[config.mk]
export PLATFORM = ihp-sg13g2
export DESIGN_NAME = dma_chunk_buf
export DESIGN_NICKNAME = d
export VERILOG_FILES = /design/src/rtl/dma_chunk_buf.sv
export SDC_FILE = /design/constraint.sdc
export NUM_CORES = 1
export LEC_CHECK = 0
export ABC_AREA = 0
export BUFFER_PORTS_ARGS = -buffer_cell sg13g2_buf_2
export CAP_MARGIN = 20
export CORE_UTILIZATION = 40
export DETAILED_ROUTE_END_ITERATION = 16
export PLACE_DENSITY = 0.62
export RECOVER_POWER = 25
export SLEW_MARGIN = 15
export SYNTH_ARGS = -nofsm -noshare
export SYNTH_HDL_FRONTEND = slang
export SYNTH_SLANG_ARGS = --single-unit
[constraint.sdc]
create_clock -name clk -period 1.65 [get_ports clk]
set_input_delay 0 -clock clk [delete_from_list [all_inputs] [get_ports clk]]
set_output_delay 0 -clock clk [all_outputs]
set_load 0.02 [all_outputs]
[src/rtl/dma_chunk_buf.sv]
// rtl/dma_chunk_buf.sv - staging buffer for one DMA chunk with fill/drain pointers and beat counts
module dma_chunk_buf #(
    parameter int DATA_W = 32,
    parameter int CHUNK  = 16
) (
    input  logic                      clk,
    input  logic                      rst,
    input  logic                      clear,
    input  logic                      wr_en,
    input  logic [DATA_W-1:0]         wr_data,
    input  logic                      rd_adv,
    output logic [DATA_W-1:0]         rd_data,
    output logic [$clog2(CHUNK):0]    wr_cnt,
    output logic [$clog2(CHUNK):0]    rd_cnt
);

    logic [DATA_W-1:0]          mem [CHUNK];
    logic [$clog2(CHUNK)-1:0]   wr_ptr;
    logic [$clog2(CHUNK)-1:0]   rd_ptr;

    // Fill from the read channel, drain to the write channel; clear rewinds for the next chunk
    always_ff @(posedge clk or negedge rst) begin
        if (!rst) begin
            for (int i = 0; i < CHUNK; i++) begin
                mem[i] <= '0;
            end
            wr_ptr <= '0;
            rd_ptr <= '0;
            wr_cnt <= '0;
            rd_cnt <= '0;
        end else if (clear) begin
            wr_ptr <= '0;
            rd_ptr <= '0;
            wr_cnt <= '0;
            rd_cnt <= '0;
        end else begin
            if (wr_en) begin
                mem[wr_ptr] <= wr_data;
                wr_ptr      <= wr_ptr + 1'b1;
                wr_cnt      <= wr_cnt + 1'b1;
            end
            if (rd_adv) begin
                rd_ptr <= rd_ptr + 1'b1;
                rd_cnt <= rd_cnt + 1'b1;
            end
        end
    end

    assign rd_data = mem[rd_ptr];

endmodule

; Word-level counts from Yosys, hierarchy flattened
; Index checks and enable logic that the tools add are counted.
[classes]
add_sub_neg = 4
order_cmp = 3
muxes = 14
bitwise_logic = 3
reduce_logical = 4
[ops]
columns = operator, count
row1 = $bwmux 512, 1
row2 = $bmux 32 s4, 1
row3 = $demux 32 s4, 1
row4 = $mux 32, 3
row5 = $mux 5, 4
row6 = $mux 4, 4
row7 = $add 5x1->5 const B, 2
row8 = $ge 5x5->1 const B, 2
row9 = $not 4->5, 2
row10 = $add 4x1->4 const B, 2
row11 = $lt 5x1->1 const B, 1
row12 = $reduce_bool 2->1, 2
row13 = $reduce_and 2->1, 1
row14 = $logic_and 1x1->1, 1
row15 = $not 1->1, 1
[word_totals]
reg_bits = 530
input_bits = 37
output_inout_bits = 42
elab_cells = 48

; Longest topological paths before layout
; Gate-level depths: netlist (run 1).
[depth]
ltp_word = 6
ltp_mapped = 8
depth_no_buf = 5

; Worst setup path before layout (run 1)
; Ideal clock, no wire load.
[synth_path]
path_type = register to output
from = reg rd_ptr[0]
to = out rd_data[3]
t_arrival_ns = 1.105
t_required_ns = 1.650
setup_slack_ns = 0.545
path_stages_with_launch = 7
n_path_buf = 4
path_cell_list = dfrbpq_1 -> buf_4 -> buf_4 -> buf_8 -> buf_4 -> mux4_1 -> mux4_1
[synth_via]
elab_chain_len = 4
[synth_lines]
columns = item, line
row1 = "start, declared", 19  ; logic [$clog2(CHUNK)-1:0] rd_ptr;
row2 = "start signal, assigned", 43  ; rd_ptr <= rd_ptr + 1'b1;
row3 = $not 4->5 (implied by the code), 49  ; assign rd_data = mem[rd_ptr];
row4 = $bmux 32 s4, 49
row5 = $mux 32 (implied by the code) (2 in a row), 49
row6 = "end, declared", 12  ; output logic [DATA_W-1:0] rd_data,
; Every way passes these cells. The select of a mux whose other input is x is not followed.

; Worst setup path in the final report (run 1)
[layout_path]
from = reg rd_ptr[1]
to = out rd_data[4]
; Same word-level chain as after synthesis.

==> results of run 1 <==
-- per-layer routing --
metal / up-vias / GRT usage
Metal1: 7649 / -
Metal4: 7 / 0.000120
Metal2: 7371 / 0.189
Metal3: 137 / 0.142
Metal5: - / 0.000197
-- area by class of cell --
class	count	area share
Clock buffer	98	0.0843
Inverter	3	0.000413
Sequential cell	530	0.493
Timing Repair Buffer	499	0.103
Multi-Input combinational cell	1034	0.320
-- critical path, stage by stage (launching register included) --
cell and delay [ns]:
dfrbpq_2 0.21, buf_1 0.12, and2_2 0.20, buf_1 0.10, a221oi_1 0.14, buf_2 0.13
o21ai_1 0.07, a21oi_2 0.13, buf_2 0.13
-- worst max-delay path by stage --
stage	from	endpoint	slack [ns]
after floorplan	rd_ptr[0]	rd_data[3]	0.54
after CTS	rd_ptr[0]	rd_data[4]	-0.03
after global routing	rd_ptr[0]	rd_data[16]	-0.03
after detailed placement	clear	mem[377]	0.20
final	rd_ptr[1]	rd_data[4]	0.09
after global placement	clear	mem[377]	0.23
-- cell usage after synthesis, types with 23 or more instances --
master | count | share of area
mux2_1 | 531 | 0.21
buf_8 | 40 | 0.021
nand2b_1 | 86 | 0.017
a221oi_1 | 23 | 0.0073
buf_1 | 80 | 0.013
nand3_1 | 24 | 0.0048
mux4_1 | 83 | 0.069
buf_2 | 41 | 0.0081
dfrbpq_1 | 530 | 0.57
nand2_1 | 38 | 0.0060
nor2_1 | 34 | 0.0054
o21ai_1 | 109 | 0.022
buf_4 | 30 | 0.0095
a21oi_1 | 29 | 0.0057
-- kinds of logic after synthesis --
kind of cell	after synthesis	synth area share
buf+inv	209	0.0663
flops	530	0.567
compound gates	180	0.0391
xor+xnor	18	0.00571
mux	614	0.280
simple gates	222	0.0422
-- cell usage in the layout, fill, tap and decap left out --
| cell type | Yosys | layout |
|---|---|---|
| mux2_1 | 531 | 531 |
| dfrbpq_1 | 530 | 527 |
| buf_1 | 80 | 260 |
| buf_2 | 41 | 130 |
| o21ai_1 | 109 | 109 |
| buf_16 | 15 | 109 |
| nand2b_1 | 86 | 86 |
| mux4_1 | 83 | 83 |
| buf_8 | 40 | 39 |
| dlygate4sd3_1 | 0 | 35 |
| nand2_1 | 38 | 33 |
| nor2_1 | 34 | 31 |
| nand3_1 | 24 | 24 |
| buf_4 | 30 | 24 |
| a221oi_1 | 23 | 23 |
| a21oi_1 | 29 | 20 |
| a22oi_1 | 19 | 19 |
| nor3_1 | 12 | 11 |
| xor2_1 | 10 | 10 |
| nor2_2 | 6 | 9 |
| a21oi_2 | 0 | 9 |
| xnor2_1 | 8 | 8 |
| nand2_2 | 1 | 6 |
| and2_1 | 6 | 5 |
| nor2b_2 | 2 | 3 |
| nor2b_1 | 4 | 3 |
| nor3_2 | 2 | 3 |
| nand4_1 | 3 | 3 |
| dfrbpq_2 | 0 | 3 |
| inv_1 | 2 | 2 |
| inv_4 | 1 | 1 |
| and2_2 | 0 | 1 |
| or2_2 | 0 | 1 |
| nand3b_1 | 1 | 1 |
| nand2b_2 | 1 | 1 |
| or2_1 | 2 | 1 |
-- state kept, by name (all words and copies together) (netlist names) --
register / count
wr_cnt: 5
mem: 512
wr_ptr: 4
rd_ptr: 4
rd_cnt: 5
-- power by group through the flow --
stage / clock network, uW / registers, uW / logic, uW
after floorplan: 0 / 19200 / 2120
after detailed placement: 0 / 19400 / 3020
after global routing: 13200 / 19300 / 3530
after global placement: 0 / 19400 / 2990
final: 12700 / 19300 / 3260
after CTS: 12700 / 19300 / 3130
-- metrics by stage --
| step | hold slack (ns) | TNS (ns) |
|---|---|---|
| after floorplan | 0.0970 | 0 |
| after global placement | 0.181 | 0 |
| after detailed placement | 0.185 | 0 |
| after CTS | 0.0162 | -0.0486 |
| after global routing | 0.0739 | -0.191 |
| final | 0.0918 | 0 |
-- what timing repair did --
action / in CTS / in global routing
setup endpoints to repair: 32 / 27
pin swaps: 8 / 42
setup buffers: 3 / 18
hold buffers: 34 / 1
gates resized for setup: 44 / 69
endpoints found under the hold margin: 297 / 1
==> flow_summary.json, run 1 <==
{
  "hp-class": "input pin to flop",
  "instances_no_fill": 2164,
  "dr.max_layer_used": "Metal5",
  "max_slew_margin": 0.838,
  "r2r_end": "mem[378]",
  "crit_required_ns": 1.65,
  "hpwl_um": 63400,
  "cts_tree": "built",
  "outcome": "complete, but fails checks",
  "crit_path_end_kind": "output pin",
  "rr_startpoint": "wr_ptr[2]",
  "drv_fanout": 1,
  "multi_input_area_um2": 16900,
  "max_freq_mhz": 639,
  "drt_first_pass_iters": 5,
  "p_sw_frac": 0.166,
  "routed_wl_um": 88200,
  "yosys_most_used_dff": "dfrbpq_1",
  "netlist_area_um2": 45800,
  "seq_power_share": 0.547,
  "clkPwrFrac": 0.360,
  "ys_seq_area_frac": 0.567,
  "hold_path_depth": 4,
  "vias_per_cell": 7.01,
  "fin_util": 0.464,
  "min_from": "wr_en",
  "drt-metal2-wl_um": 45300,
  "finalWorstPathRequiredPeriod_ns": 1.56,
  "yosysUniqueCellTypes": 31,
  "crit_arrival_ns": 1.56,
  "final_antenna_net_count": 0,
  "rows": 89,
  "die_height_um": 373,
  "fp.dieW_um": 373,
  "cp-start-kind": "flop",
  "grt_pass1_wl_um": 131000,
  "synth_area_per_cell_um2": 25.8,
  "rsz0062_at_grt": "yes",
  "power_uw": 35200,
  "place_ws_ns": 0.196,
  "grt_start_max_net_pins": 17,
  "clk_pin_slew_ns": 0.03,
  "worstPathMaxFanout": 7,
  "yosys_register_bits": 530,
  "crit_type": "flop to output pin",
  "violations": "max-fanout violations",
  "switchingPower_uw": 5830,
  "drive_gt1_frac": 0.157,
  "setup-violations-final": 0,
  "grt_overflow": 0,
  "syn-num-nets": 1810,
  "cts_max_level": 4,
  "core_um2": 114000,
  "slew_viol_final": 0,
  "grt_pass1_vias": 16800,
  "postPlaceCellArea_um2": 46900,
  "regArea_um2": 26000,
  "placed_cells": 2010,
  "syn_inst": 1773,
  "powerDensity_nw_per_um2": 667,
  "whs_endpoint": "wr_ptr[0]",
  "place.gp.congestion": 0.466,
  "fillers": 6126,
  "clk-insertion-delay-late_ns": 0.35,
  "dr_wl_metal3_um": 41700,
  "stdcell_area_um2": 52700,
  "yosysWarnings": 1,
  "start_util": 0.403,
  "fin_worst_skew_ns": 0.0327,
  "pwr-share-comb": 0.093,
  "syn_to_final_growth_pct": 15.2,
  "fin_ws_ns": 0.0852,
  "internal-power_uw": 29300,
  "grt_usage": 0.0818,
  "ios": 79,
  "wl_metal4_um": 1110,
  "antenna_found_initial": 0,
  "num_vias": 15200,
  "leakagePower_uw": 4.25,
  "clock_path_buffers": 3,
  "drv_cap": 0,
  "wl_per_cell_um": 40.7,
  "drc": 0,
  "drtIter0Drc": 671,
  "dieArea_um2": 139000,
  "cts_made_buffers": 84,
  "cts_root_buf": "buf_16",
  "nets": 2189,
  "ir_drop_mv": 10.2,
  "cts.sinks": 530,
  "worst_pin_slew_ns": 0.406,
  "insertedDiodeCount": 0,
  "portBuffers": 78,
  "reg2reg_depth": 4,
  "final_hold_viol_count": 0,
  "final.period_utilization": 0.948,
  "taps": 0,
  "reg2reg_slack_ns": 0.23
}
No activity file was read; power rests on OpenSTA's default activity.
==> run 2: changes to the inputs <==
--- a/config.mk
+++ b/config.mk
@@ -10,7 +10,7 @@
 export CAP_MARGIN = 20
 export CORE_UTILIZATION = 40
 export DETAILED_ROUTE_END_ITERATION = 16
-export PLACE_DENSITY = 0.62
+export PLACE_DENSITY = 0.64
 export RECOVER_POWER = 25
 export SLEW_MARGIN = 15
 export SYNTH_ARGS = -nofsm -noshare
==> constraint.sdc (replaced) <==
create_clock -name clk -period 1.3 [get_ports clk]
set_input_delay 0 -clock clk [delete_from_list [all_inputs] [get_ports clk]]
set_output_delay 0 -clock clk [all_outputs]
set_load 0.02 [all_outputs]
==> run 2 against run 1 <==
The run ends with max-fanout violations, negative setup slack unresolved. Final area rose by 5.1%. Setup slack got worse by 0.31 ns. Register-to-register slack got worse by 0.16 ns. Largest power group unchanged. Clock power rose by 27%. Wire length rose by 2.8%. Via count rose by 1.8%. Combinational power rose by 47%. Sequential share of layout area fell by 2.4 points. Sequential power rose by 26%.
==> flow_summary.json, run 2 (synthesis gave the netlist of run 1 again) <==
{
  "fin_util": 0.487,
  "fin_tns_setup_ns": -5.38,
  "crit_path_end_kind": "output pin",
  "vias_per_cell": 6.95,
  "ios": 79,
  "min_from": "wr_data[23]",
  "grt_pass1_vias": 17000,
  "nets": 2247,
  "r2r_end": "mem[212]",
  "cp-start-kind": "flop",
  "whs_endpoint": "mem[55]",
  "slowest_delay_ns": 0.22,
  "drive_gt1_frac": 0.197,
  "path_cells": "buf_8, buf_16, buf_16, buf_16, mux4_1, nor2b_2, a21oi_2, o21ai_1, buf_2",
  "routed_wl_um": 90600,
  "syn_to_final_growth_pct": 21.0,
  "cts.sinks": 530,
  "crit_top_cell": "buf_16",
  "hpwl_um": 64200,
  "dieArea_um2": 139000,
  "max_freq_mhz": 656,
  "drv_cap": 0,
  "cts_tree": "built",
  "final_hold_viol_count": 0,
  "crit_arrival_ns": 1.52,
  "crit_required_ns": 1.30,
  "cts_root_buf": "buf_16",
  "fin_worst_skew_ns": 0.00911,
  "clock_path_buffers": 3,
  "final.period_utilization": 1.17,
  "core_um2": 114000,
  "crit_family": "buffers and inverters",
  "die_height_um": 373,
  "leakagePower_uw": 4.16,
  "final_antenna_net_count": 0,
  "stdcell_area_um2": 55400,
  "top_register": "mem",
  "powerDensity_nw_per_um2": 819,
  "reg_top3": "mem (512), rd_cnt (5), wr_cnt (5)",
  "ir_drop_mv": 21.4,
  "worst_pin_slew_ns": 0.320,
  "grt_usage": 0.0840,
  "rows": 89,
  "largest_reg_flops": 512,
  "wl_per_cell_um": 40.8,
  "slew_viol_final": 0,
  "reg2reg_depth": 5,
  "cts_max_level": 4,
  "place.gp.congestion": 0.465,
  "mostFrequentLayoutCells": "mux2_1, dfrbpq_1, buf_1",
  "drtIter0Drc": 655,
  "clk-insertion-delay-late_ns": 0.34,
  "setup-violations-final": 32,
  "drv_fanout": 1,
  "metal3_usage": 0.140,
  "taps": 0,
  "fin_ws_ns": -0.225,
  "outcome": "complete, but fails checks",
  "portBuffers": 78,
  "regArea_um2": 26000,
  "postPlaceCellArea_um2": 48100,
  "hp-class": "input pin to flop",
  "cp_num_buf_inv": 5,
  "final_common_cell": "mux2_1",
  "fp.dieW_um": 373,
  "grt_start_max_net_pins": 17,
  "start_util": 0.403,
  "rsz0062_at_grt": "yes",
  "hold_path_depth": 3,
  "multi_input_area_um2": 17000,
  "rr_startpoint": "wr_ptr[2]",
  "worstPathMaxFanout": 6,
  "insertedDiodeCount": 0,
  "grt_pass1_wl_um": 134000,
  "finalWorstPathRequiredPeriod_ns": 1.52,
  "clk_pin_slew_ns": 0.03,
  "drc": 0,
  "cts_made_buffers": 84,
  "whs_ns": 0.0608,
  "antenna_found_initial": 0,
  "violations": "max-fanout violations, negative setup slack",
  "crit_type": "flop to output pin",
  "fillers": 5965,
  "top_usage_layer": "Metal2",
  "slowest_stage": "mux4_1",
  "grt.metal4_usage": 0.000632,
  "num_vias": 15400,
  "drt_first_pass_iters": 5,
  "grt_overflow": 0,
  "max_slew_margin": 0.872,
  "grtUsagemetal2": 0.201,
  "reg2reg_slack_ns": 0.07
}
[run 2: worst max path at each step]
stage / end / slack [ns] / start / cells after the start
global route: rd_data[10] / -0.39 / rd_ptr[0] / 11
floorplan: rd_data[3] / 0.19 / rd_ptr[0] / 6
detailed placement: mem[210] / -0.07 / wr_ptr[0] / 5
CTS: rd_data[31] / -0.29 / rd_ptr[0] / 9
global placement: mem[210] / -0.10 / wr_ptr[0] / 5
finish: rd_data[31] / -0.22 / rd_ptr[0] / 9
[run 2: where the power goes]
group	internal, uW	switching [uW]
Combinational	2860	1920
Sequential	23900	499
Clock	10900	5190
Total	37700	7600
[run 2: timing repair]
| item | 4_1_cts | 5_1_grt |
|---|---|---|
| setup endpoints to repair | 60 | 150 |
| pin swaps | 53 | 49 |
| gates resized for setup | 155 | 53 |
| hold buffers | 34 | 0 |
| endpoints found under the hold margin | 271 | 0 |
| cloned | 0 | 0 |
| setup buffers | 34 | 30 |
[run 2: stage by stage]
| stage | worst slack, ns | total power (uW) | std cells |
|---|---|---|---|
| 2_1_floorplan | 0.195 | 27100 | 1773 |
| 3_3_place_gp | -0.104 | 28500 | 2029 |
| 3_5_place_dp | -0.0747 | 28600 | 2033 |
| 4_1_cts | -0.288 | 45300 | 2199 |
| 5_1_grt | -0.391 | 46400 | 2222 |
| 6_report | -0.225 | 45300 | 2222 |
[run 2: tightest hold or removal path, cell delays in order]
cell and delay (ns):
buf_2 0.07, buf_1 0.15, mux2_1 0.14
[run 2: metal layers]
layer	vias up	wire, um
Metal1	7794	-
Metal2	7457	48200
Metal3	183	41200
Metal4	3	1240
Metal5	-	14
[run 2: area by class of cell]
type | count | share of cell area
inverters | 3 | 0.000524
flip-flops and latches | 530 | 0.469
clock buffers | 98 | 0.0803
repair buffers | 557 | 0.144
multi-input cells | 1034 | 0.307
==> run 3: changes to the inputs <==
--- a/config.mk
+++ b/config.mk
@@ -11,7 +11,6 @@
 export CORE_UTILIZATION = 40
 export DETAILED_ROUTE_END_ITERATION = 16
 export PLACE_DENSITY = 0.64
-export RECOVER_POWER = 25
 export SLEW_MARGIN = 15
 export SYNTH_ARGS = -nofsm -noshare
 export SYNTH_HDL_FRONTEND = slang
==> constraint.sdc (replaced) <==
create_clock -name clk -period 1.4 [get_ports clk]
set_input_delay 0 -clock clk [delete_from_list [all_inputs] [get_ports clk]]
set_output_delay 0 -clock clk [all_outputs]
set_load 0.02 [all_outputs]
==> run 3 against run 2 <==
The run still ends with max-fanout violations, negative setup slack unresolved. Core utilization fell by 0.61 points. Combinational power down 8.8%. Flip-flop and latch count stayed put. Largest cell class unchanged. Largest power group unchanged. Count of clock-buffer cells in the layout unchanged. Die area is the same. Sequential share of layout area rose by 0.59 points. Sequential power shrank 7%. Clock power shrank 7%.
==> flow_summary.json, run 3 (synthesis gave the netlist of run 1 again) <==
{
  "switchingPower_uw": 6980,
  "final_antenna_net_count": 0,
  "drt-metal2-wl_um": 47600,
  "grt_pass1_vias": 17100,
  "grt_start_max_net_pins": 17,
  "postPlaceCellArea_um2": 47500,
  "max_slew_margin": 0.882,
  "pwr-share-comb": 0.104,
  "drv_fanout": 1,
  "die_height_um": 373,
  "dr.max_layer_used": "Metal4",
  "rsz0062_at_grt": "yes",
  "start_util": 0.403,
  "seq_power_share": 0.541,
  "mostFrequentLayoutCells": "mux2_1, dfrbpq_1, buf_1",
  "clkPwrFrac": 0.355,
  "fin_util": 0.481,
  "drtIter0Drc": 570,
  "grt_overflow": 0,
  "antenna_found_initial": 0,
  "clk-insertion-delay-late_ns": 0.33,
  "violations": "max-fanout violations, negative setup slack",
  "worst_pin_slew_ns": 0.296,
  "crit_family": "buffers and inverters",
  "grt_pass1_wl_um": 133000,
  "portBuffers": 78,
  "vias_per_cell": 7.00,
  "drv_cap": 0,
  "cts_made_buffers": 84,
  "crit_required_ns": 1.40,
  "leakagePower_uw": 4.20,
  "drc": 0,
  "p_sw_frac": 0.166,
  "fin_worst_skew_ns": 0.00677,
  "grt_usage": 0.0824,
  "hp-class": "input pin to flop",
  "insertedDiodeCount": 0,
  "worstPathMaxFanout": 7,
  "path_cells": "buf_8, inv_8, nor2_2, buf_2, buf_8, a221oi_1, buf_2, a22oi_1, nand2_2, buf_8",
  "cts_max_level": 4,
  "outcome": "complete, but fails checks",
  "cts_root_buf": "buf_16",
  "final.period_utilization": 1.09,
  "nets": 2224,
  "final_common_cell": "mux2_1",
  "powerDensity_nw_per_um2": 767,
  "core_um2": 114000,
  "crit_top_cell": "buf_8",
  "reg_top3": "mem (512), rd_cnt (5), wr_cnt (5)",
  "place.gp.congestion": 0.462,
  "wl_metal4_um": 755,
  "multi_input_area_um2": 17000,
  "stdcell_area_um2": 54700,
  "regArea_um2": 26000,
  "slowest_delay_ns": 0.24,
  "cp_num_buf_inv": 6,
  "dieArea_um2": 139000,
  "ios": 79,
  "clock_path_buffers": 3,
  "fp.dieW_um": 373,
  "finalWorstPathRequiredPeriod_ns": 1.52,
  "slew_viol_final": 0,
  "drt_first_pass_iters": 4,
  "ir_drop_mv": 10.8,
  "rows": 89,
  "max_freq_mhz": 656,
  "fillers": 5927,
  "routed_wl_um": 88600,
  "largest_reg_flops": 512,
  "crit_arrival_ns": 1.52,
  "setup-violations-final": 32,
  "cts_tree": "built",
  "wl_per_cell_um": 40.3,
  "cts.sinks": 530,
  "hpwl_um": 63700,
  "slowest_stage": "dfrbpq_2",
  "crit_type": "flop to output pin",
  "internal-power_uw": 35000,
  "clk_pin_slew_ns": 0.02,
  "cp-start-kind": "flop",
  "syn_to_final_growth_pct": 19.5,
  "dr_wl_metal3_um": 40200,
  "top_register": "mem",
  "final_hold_viol_count": 0,
  "drive_gt1_frac": 0.207,
  "taps": 0,
  "crit_path_end_kind": "output pin",
  "fin_ws_ns": -0.124,
  "num_vias": 15400
}
## run 3: changes by cell type in the layout (fill, tap and decap cells not counted), sizes merged
cell  before  now
buf      620  597
## run 3: worst paths after layout
check | from | to | depth (start not counted) | slack [ns]
setup / recovery | rd_ptr[2] | rd_data[13] | 10 | -0.12
hold / removal | wr_en | wr_ptr[0] | 4 | 0.07
setup reg to reg | wr_ptr[3] | mem[218] | 5 | 0.05
hold reg to reg | mem[413] | mem[413] | 1 | 0.31
max in group asynchronous | rst | mem[498] | 5 | 0.42
min in group asynchronous | rst | mem[39] | 2 | 0.28
## run 3: stage by stage
| stage | setup TNS (ns) | std cells | total power [uW] | hold slack (ns) | worst slack, ns |
|---|---|---|---|---|---|
| 2_1_floorplan | 0 | 1773 | 25200 | 0.0970 | 0.295 |
| 3_3_place_gp | 0 | 2024 | 26400 | 0.189 | 0.0191 |
| 3_5_place_dp | -0.175 | 2024 | 26400 | 0.191 | -0.0256 |
| 4_1_cts | -4.44 | 2180 | 41900 | 0.0262 | -0.179 |
| 5_1_grt | -7.16 | 2199 | 43000 | 0.0452 | -0.280 |
| 6_report | -2.08 | 2199 | 42000 | 0.0695 | -0.124 |
## run 3: cell type report
class | instances | share of cell area
Multi-Input combinational cell | 1034 | 0.310
Timing Repair Buffer | 534 | 0.133
Clock buffer | 98 | 0.0813
Inverter | 3 | 0.000531
Sequential cell | 530 | 0.475
## run 3: power by group through the flow
stage / registers (uW) / clock network (uW) / logic, uW
finish: 22700 / 14900 / 4360
global route: 22800 / 15500 / 4650
CTS: 22700 / 15000 / 4150
detailed placement: 22800 / 0 / 3590
global placement: 22800 / 0 / 3540
floorplan: 22700 / 0 / 2500
## run 3: timing repair
action	4_1_cts	5_1_grt
pin swaps	57	54
setup buffers	23	20
hold endpoints to repair	262	0
hold buffers	35	0
setup endpoints to repair	43	33
resized for setup	161	58
## run 3: layer usage
metal | vias to the layer above | GRT usage
Metal1 | 7725 | -
Metal2 | 7513 | 0.196
Metal3 | 159 | 0.138
Metal4 | 0 | 0
Metal5 | - | 0
## run 3: worst min-delay path, stage by stage
cell	delay, ns
buf_2	0.06
buf_1	0.17
xnor2_1	0.11
nor2_1	0.03
